[config.mk]
export PLATFORM = ihp-sg13g2
export DESIGN_NAME = matrix_accumulator
export DESIGN_NICKNAME = d
export VERILOG_FILES = /design/src/rtl/matrix_pkg.sv /design/src/rtl/sat_acc_lane.sv /design/src/rtl/matrix_accumulator.sv
export SDC_FILE = /design/constraint.sdc
export NUM_CORES = 2
export LEC_CHECK = 0
export BUFFER_PORTS_ARGS = -buffer_cell sg13g2_buf_2
export CORE_MARGIN = 20
export CORE_UTILIZATION = 57
export CTS_CLUSTER_DIAMETER = 100
export DETAILED_ROUTE_END_ITERATION = 16
export PLACE_DENSITY = 0.85
export SKIP_CTS_REPAIR_TIMING = 1
export SLEW_MARGIN = 20
export SYNTH_ARGS = -nofsm -noshare
export SYNTH_HDL_FRONTEND = slang
export SYNTH_SLANG_ARGS = --single-unit
[constraint.sdc]
create_clock -name clk -period 7.6 [get_ports clk]
set_input_delay 0.38 -clock clk [delete_from_list [all_inputs] [get_ports clk]]
set_output_delay 0.38 -clock clk [all_outputs]
set_load 0.005 [all_outputs]
[src/rtl/matrix_pkg.sv]
// Shared definitions for the matrix multiply/accumulate pipeline.
// Element count, matrix geometry, default element width, stage state enum.
package matrix_pkg;

    localparam int NUM_ELEMS  = 16;
    localparam int MAT_DIM    = 4;
    localparam int DEF_ELEM_W = 32;

    typedef enum logic [1:0] {
        IDLE,
        ACCUM,
        DRAIN
    } state_t;

endpackage

[src/rtl/sat_acc_lane.sv]
// One saturating accumulator lane: load overwrites, add sums with clamp.
// Ports: clk, reset, load, add, din[ELEM_W], acc[ACC_W], sat (add clamps now).
module sat_acc_lane
    import matrix_pkg::*;
#(
    parameter int ELEM_W = DEF_ELEM_W,
    parameter int ACC_W  = 40
) (
    input  logic              clk,
    input  logic              reset,
    input  logic              load,
    input  logic              add,
    input  logic [ELEM_W-1:0] din,
    output logic [ACC_W-1:0]  acc,
    output logic              sat
);

    logic [ACC_W:0] sum;

    // One extra bit holds the carry that signals saturation.
    assign sum = {1'b0, acc} + (ACC_W+1)'(din);
    assign sat = add & sum[ACC_W];

    always_ff @(posedge clk) begin
        if (reset) begin
            acc <= '0;
        end else if (load) begin
            acc <= ACC_W'(din);
        end else if (add) begin
            acc <= sum[ACC_W] ? '1 : sum[ACC_W-1:0];
        end
    end

endmodule

[src/rtl/matrix_accumulator.sv]
// Sums successive product matrices element-wise, then drains 16 lanes serially.
// Ports: prod/prod_valid/prod_ready in, out_data/index/valid/ready/last out, overflow, busy.
module matrix_accumulator
    import matrix_pkg::*;
#(
    parameter int ELEM_W = DEF_ELEM_W,
    parameter int ACC_W  = 40,
    parameter int CNT_W  = 8
) (
    input  logic                        clk,
    input  logic                        reset,
    input  logic [NUM_ELEMS*ELEM_W-1:0] prod,
    input  logic                        prod_valid,
    output logic                        prod_ready,
    input  logic [CNT_W-1:0]            num_terms,
    output logic [ACC_W-1:0]            out_data,
    output logic [3:0]                  out_index,
    output logic                        out_valid,
    input  logic                        out_ready,
    output logic                        out_last,
    output logic                        overflow,
    output logic                        busy
);

    state_t state_q;
    state_t state_d;

    logic [CNT_W-1:0]     cnt;
    logic [CNT_W-1:0]     cnt_inc;
    logic [CNT_W-1:0]     target;
    logic [CNT_W-1:0]     nt_eff;
    logic [3:0]           idx;
    logic [ACC_W-1:0]     acc_q [NUM_ELEMS];
    logic [NUM_ELEMS-1:0] sat;

    logic accept;
    logic load;
    logic add;
    logic drain_hs;

    assign prod_ready = (state_q != DRAIN);
    assign out_valid  = (state_q == DRAIN);
    assign busy       = (state_q != IDLE);
    assign out_index  = idx;
    assign out_last   = out_valid && (idx == 4'd15);
    assign out_data   = out_valid ? acc_q[idx] : '0;

    assign accept   = prod_valid & prod_ready;
    assign load     = accept & (state_q == IDLE);
    assign add      = accept & (state_q == ACCUM);
    assign drain_hs = out_valid & out_ready;

    // A zero term count would never terminate; treat it as a single term.
    assign nt_eff  = (num_terms == '0) ? CNT_W'(1) : num_terms;
    assign cnt_inc = cnt + CNT_W'(1);

    for (genvar g = 0; g < NUM_ELEMS; g++) begin : g_lane
        sat_acc_lane #(
            .ELEM_W (ELEM_W),
            .ACC_W  (ACC_W)
        ) u_lane (
            .clk   (clk),
            .reset (reset),
            .load  (load),
            .add   (add),
            .din   (prod[ELEM_W*g +: ELEM_W]),
            .acc   (acc_q[g]),
            .sat   (sat[g])
        );
    end

    always_ff @(posedge clk) begin
        if (reset) begin
            state_q <= IDLE;
        end else begin
            state_q <= state_d;
        end
    end

    always_comb begin
        state_d = state_q;
        unique case (state_q)
            IDLE: begin
                if (prod_valid) begin
                    state_d = (nt_eff == CNT_W'(1)) ? DRAIN : ACCUM;
                end
            end
            ACCUM: begin
                if (prod_valid && (cnt_inc == target)) begin
                    state_d = DRAIN;
                end
            end
            DRAIN: begin
                if (out_ready && (idx == 4'd15)) begin
                    state_d = IDLE;
                end
            end
            default: state_d = IDLE;
        endcase
    end

    always_ff @(posedge clk) begin
        if (reset) begin
            cnt      <= '0;
            target   <= '0;
            idx      <= '0;
            overflow <= 1'b0;
        end else begin
            if (load) begin
                cnt      <= CNT_W'(1);
                target   <= nt_eff;
                overflow <= 1'b0;
            end
            if (add) begin
                cnt      <= cnt_inc;
                overflow <= overflow | (|sat);
            end
            // idx wraps 15 -> 0 on the final handshake.
            if (drain_hs) begin
                idx <= idx + 4'd1;
            end
        end
    end

endmodule

==> impl_metrics.csv <==
group,metric,value,unit
place,post-place-ws,3294,ps
global_routing,vias_in_the_first_global_route,66540,
timing,max-slew-margin-rel,69.93,%
logic_synthesis,synth_top_area_share,25.33,%
die,starting_density,57.76,%
logic_synthesis,synth_compound_area_share,20.43,%
die,floorplan.rows,124,
finish,final_layout_size_suffix_gt1_share,7.210,%
timing,slew_violations,0,
routing,metal3RoutedLength,158900,µm
timing,totalNegativeSetupSlack,0,ps
cts,path_clk_slew,30,ps
routing,totalWireLength,370500,µm
global_routing,gr-usage-metal3,26.60,%
global_routing,grt_pass1_wl,527900,µm
timing,period_minus_slack,4251,ps
logic_synthesis,synthesis.instances,10260,
global_routing,grt_max_degree,17,
timing,clock_skew,23.30,ps
cts,cts-buffers-inserted,102,
logic_synthesis,netlist_area,0.1283,mm²
logic_synthesis,synth-main-ff-cell,"dfrbpq_1",
worst_setup_path,critPathMaxFanout,8,
finish,final_cells,10360,
cts,root_buffer,"buf_16",
status,violations,"max-fanout violations",
global_routing,grt_antenna_before_repair,7,
worst_setup_path,worstSetupPathType,"reg -> reg",
worst_setup_path,cpMaxStageDelayCell,"nand3b_1",
die,design.die.area,0.2646,mm²
power,worst_vdd_rail_ir_drop,3.351,mV
timing,finalSetupViolations,0,
cts,clock_sinks,663,
power,totalPowerFinal,11.18,mW
timing,setup_ws,3349,ps
power,leakagePower,6297,nW
place,placed_cells_incl_taps,10240,
timing,timing.final.hold_violations,0,
worst_setup_path,cp_top_delay_family,"compound AO/OA/AOI/OAI gates",
die,placeableCoreArea,0.2221,mm²
global_routing,grt.busiest_layer,"Metal2",
worst_setup_path,worstPathRequired,7810,ps
global_routing,metal2_usage,39.74,%
routing,metal4RoutedLength,51810,µm
routing,drc_errors,0,
routing,detailedRoute.firstPassIterationCount,5,
logic_synthesis,netlist-cell-type-count,43,
cts,cts.htree.levels,4,
place,placedInstanceArea,0.1273,mm²
die,tapcell.inserted,0,
status,outcome,"finished, violations left",
timing,worst_slew_pin_slew,754.0,ps
logic_synthesis,synth_xor_xnor_area_share,5.772,%
worst_setup_path,worst_setup_path_end_kind,"flip-flop",
timing,final.period_utilization,55.94,%
finish,post_route_utilization,59.67,%
routing,route.layer.metal2.wl,157000,µm
cts,clock_tree.buffer_depth,3,
timing,grt_setup_unrepaired,"no",
finish,stdcell_area,0.1325,mm²
finish,syn2layout_area_growth,3.316,%
timing,timing.fmax,235.2,MHz
routing,initialDrtViolationCount,7733,
cts,tritoncts,"done",
die,die_w,514.3,µm
logic_synthesis,avgSynthCellArea,12.50,µm²
logic_synthesis,post-synth-top-area-cell,"dfrbpq_1",
global_routing,globalRouteOverflowTotal,0,
worst_setup_path,startpoint_type_of_the_worst_setup_path,"flip-flop",
worst_setup_path,crit_path_max_incr_delay,530,ps
routing,detail_route.wl_per_cell,35.76,µm
power,power.density,84.37,mW/mm²
global_routing,groute.usage.overall,17.24,%
die,num_io_pins,573,
timing,fin_hold_ws,203.6,ps
logic_synthesis,yosysWarnings,1,
logic_synthesis,synth_comb_area_leader,"simple AND/OR/NAND/NOR gates",
routing,avgViaCountPerCell,7.279,
place,gp_congestion,0.6340,
logic_synthesis,yosys-mux-area-fraction,8.715,%
logic_synthesis,yosysSeqAreaShare,25.33,%
logic_synthesis,synth-simple-area-share,25.14,%
job,maxCapViolCount,0,
routing,detail-route-antenna-nets,0,
logic_synthesis,synth_register_bits,663,
global_routing,groute.layer.metal4.usage,4.093,%
worst_hold_path,hold_path_class,"in -> reg",
cts,insertion_delay,370,ps
routing,routed-via-count,75420,
worst_setup_path,crit_path_cell_trace,"a22oi_1 -> nor3_2 -> o21ai_1 -> a221oi_1 -> o21ai_1 -> o21ai_1 -> a22oi_1 -> a221oi_1 -> nor2_1 -> a221oi_1 -> nor3_1 -> o21ai_1 -> nand3b_1 -> nand2_1 -> buf_1 -> buf_1 -> o21ai_1 -> a221oi_1",
finish,design.final.nets,10870,
logic_synthesis,yosys-top-cells-area,"dfrbpq_1, buf_1, o21ai_1, mux4_1, nor2_1",
timing,fanout_violations,1,
worst_setup_path,timing.critical_path.arrival,4460,ps
worst_setup_path,critPathMostFrequentCell,"o21ai_1",
place,port-buffer-count,572,
die,die-height,514.3,µm
place,detailed_place_hpwl,305300,µm
worst_setup_path,critical_path.n_buffers_inverters,2,
-- report_power, final --
part           internal (mW)  switching [mW]
logic                  0.948            1.45
registers               5.06           0.343
clock network           2.16            1.21
total                   8.17            3.01
-- flip-flops by register name, summed over array words and instances (netlist names) --
register / flops
state_q: 2
target: 8
out_index: 4
overflow: 1
cnt: 8
g_lane.u_lane.acc: 640
-- placed cells by master (no fill, tap or decap), types with 10 or more instances in the layout --
cell and instances:
dfrbpq_1 663, or2_1 178, nor4_1 173, nor2_1 887, a221oi_1 403, or4_1 18, buf_16 113, and3_1 51
mux2_1 196, nand3b_1 105, nand2b_1 133, nand3_1 359, nand4_1 88, nor3_1 424, a22oi_1 148, mux4_1 200
buf_2 572, o21ai_1 1139, inv_1 620, and4_1 47, xor2_1 187, a21o_1 190, and2_1 279, tiehi 663
nor2b_1 137, a21oi_1 646, buf_1 609, or3_1 48, and3_2 10, nand2_1 699, xnor2_1 323
-- path summary, 6_finish.rpt --
check                                                             from                                      to  slack (ps)  depth (start not counted)
worst max register to register    g_lane[1].u_lane.acc[1]$_SDFFE_PP0P_   g_lane[1].u_lane.acc[25]$_SDFFE_PP0P_        3350                         18
worst min-delay path                                      num_terms[4]                  target[4]$_SDFFE_PP0P_         200                          3
worst max-delay path              g_lane[1].u_lane.acc[1]$_SDFFE_PP0P_   g_lane[1].u_lane.acc[25]$_SDFFE_PP0P_        3350                         18
worst min register to register  g_lane[10].u_lane.acc[33]$_SDFFE_PP0P_  g_lane[10].u_lane.acc[33]$_SDFFE_PP0P_         310                          2
-- layer usage --
| metal | part of all wire, % | vias to the layer above |
|---|---|---|
| Metal4 | 14 | 242 |
| Metal2 | 42 | 34530 |
| Metal5 | 0.74 | - |
| Metal3 | 43 | 5751 |
| Metal1 | - | 34900 |
-- kinds of logic (layout without fill, tap and decap cells) --
group	Yosys count	after routing
AND/OR/NAND/NOR	3670	3670
buffers and inverters	2482	1922
flip-flops	663	663
AO/OA/AOI/OAI	2536	2536
XOR/XNOR	510	510
multiplexers	396	396
other	1	664
-- Yosys cell counts, drive strengths merged (178+ instances only) --
cell and instances:
nand3 359, buf 1864, and2 279, nand2 704, nor3 433, o21ai 1139, mux4 200, nor4 182
inv 618, dfrbpq 663, nor2 895, a21o 191, mux2 196, a221oi 403, xnor2 323, a21oi 655
or2 178, xor2 187
-- worst min-delay path: cells and delay by family --
| family | cells | cell delay [ps] |
|---|---|---|
| simple gates | 1 | 30 |
| buf+inv | 1 | 60 |
| compound gates | 1 | 50 |
-- area by class of cell --
cell class                      count  area (µm²)
Fill cell                       11760       89560
Timing Repair Buffer             1181        9609
Sequential cell                   663       32480
Clock inverter                     10       67.13
Clock buffer                      113        5126
Inverter                          618        3373
Tie cell                          663        4812
Multi-Input combinational cell   7112       77030
Antenna cell                        1       5.443
No activity file was read; power rests on OpenSTA's default activity.
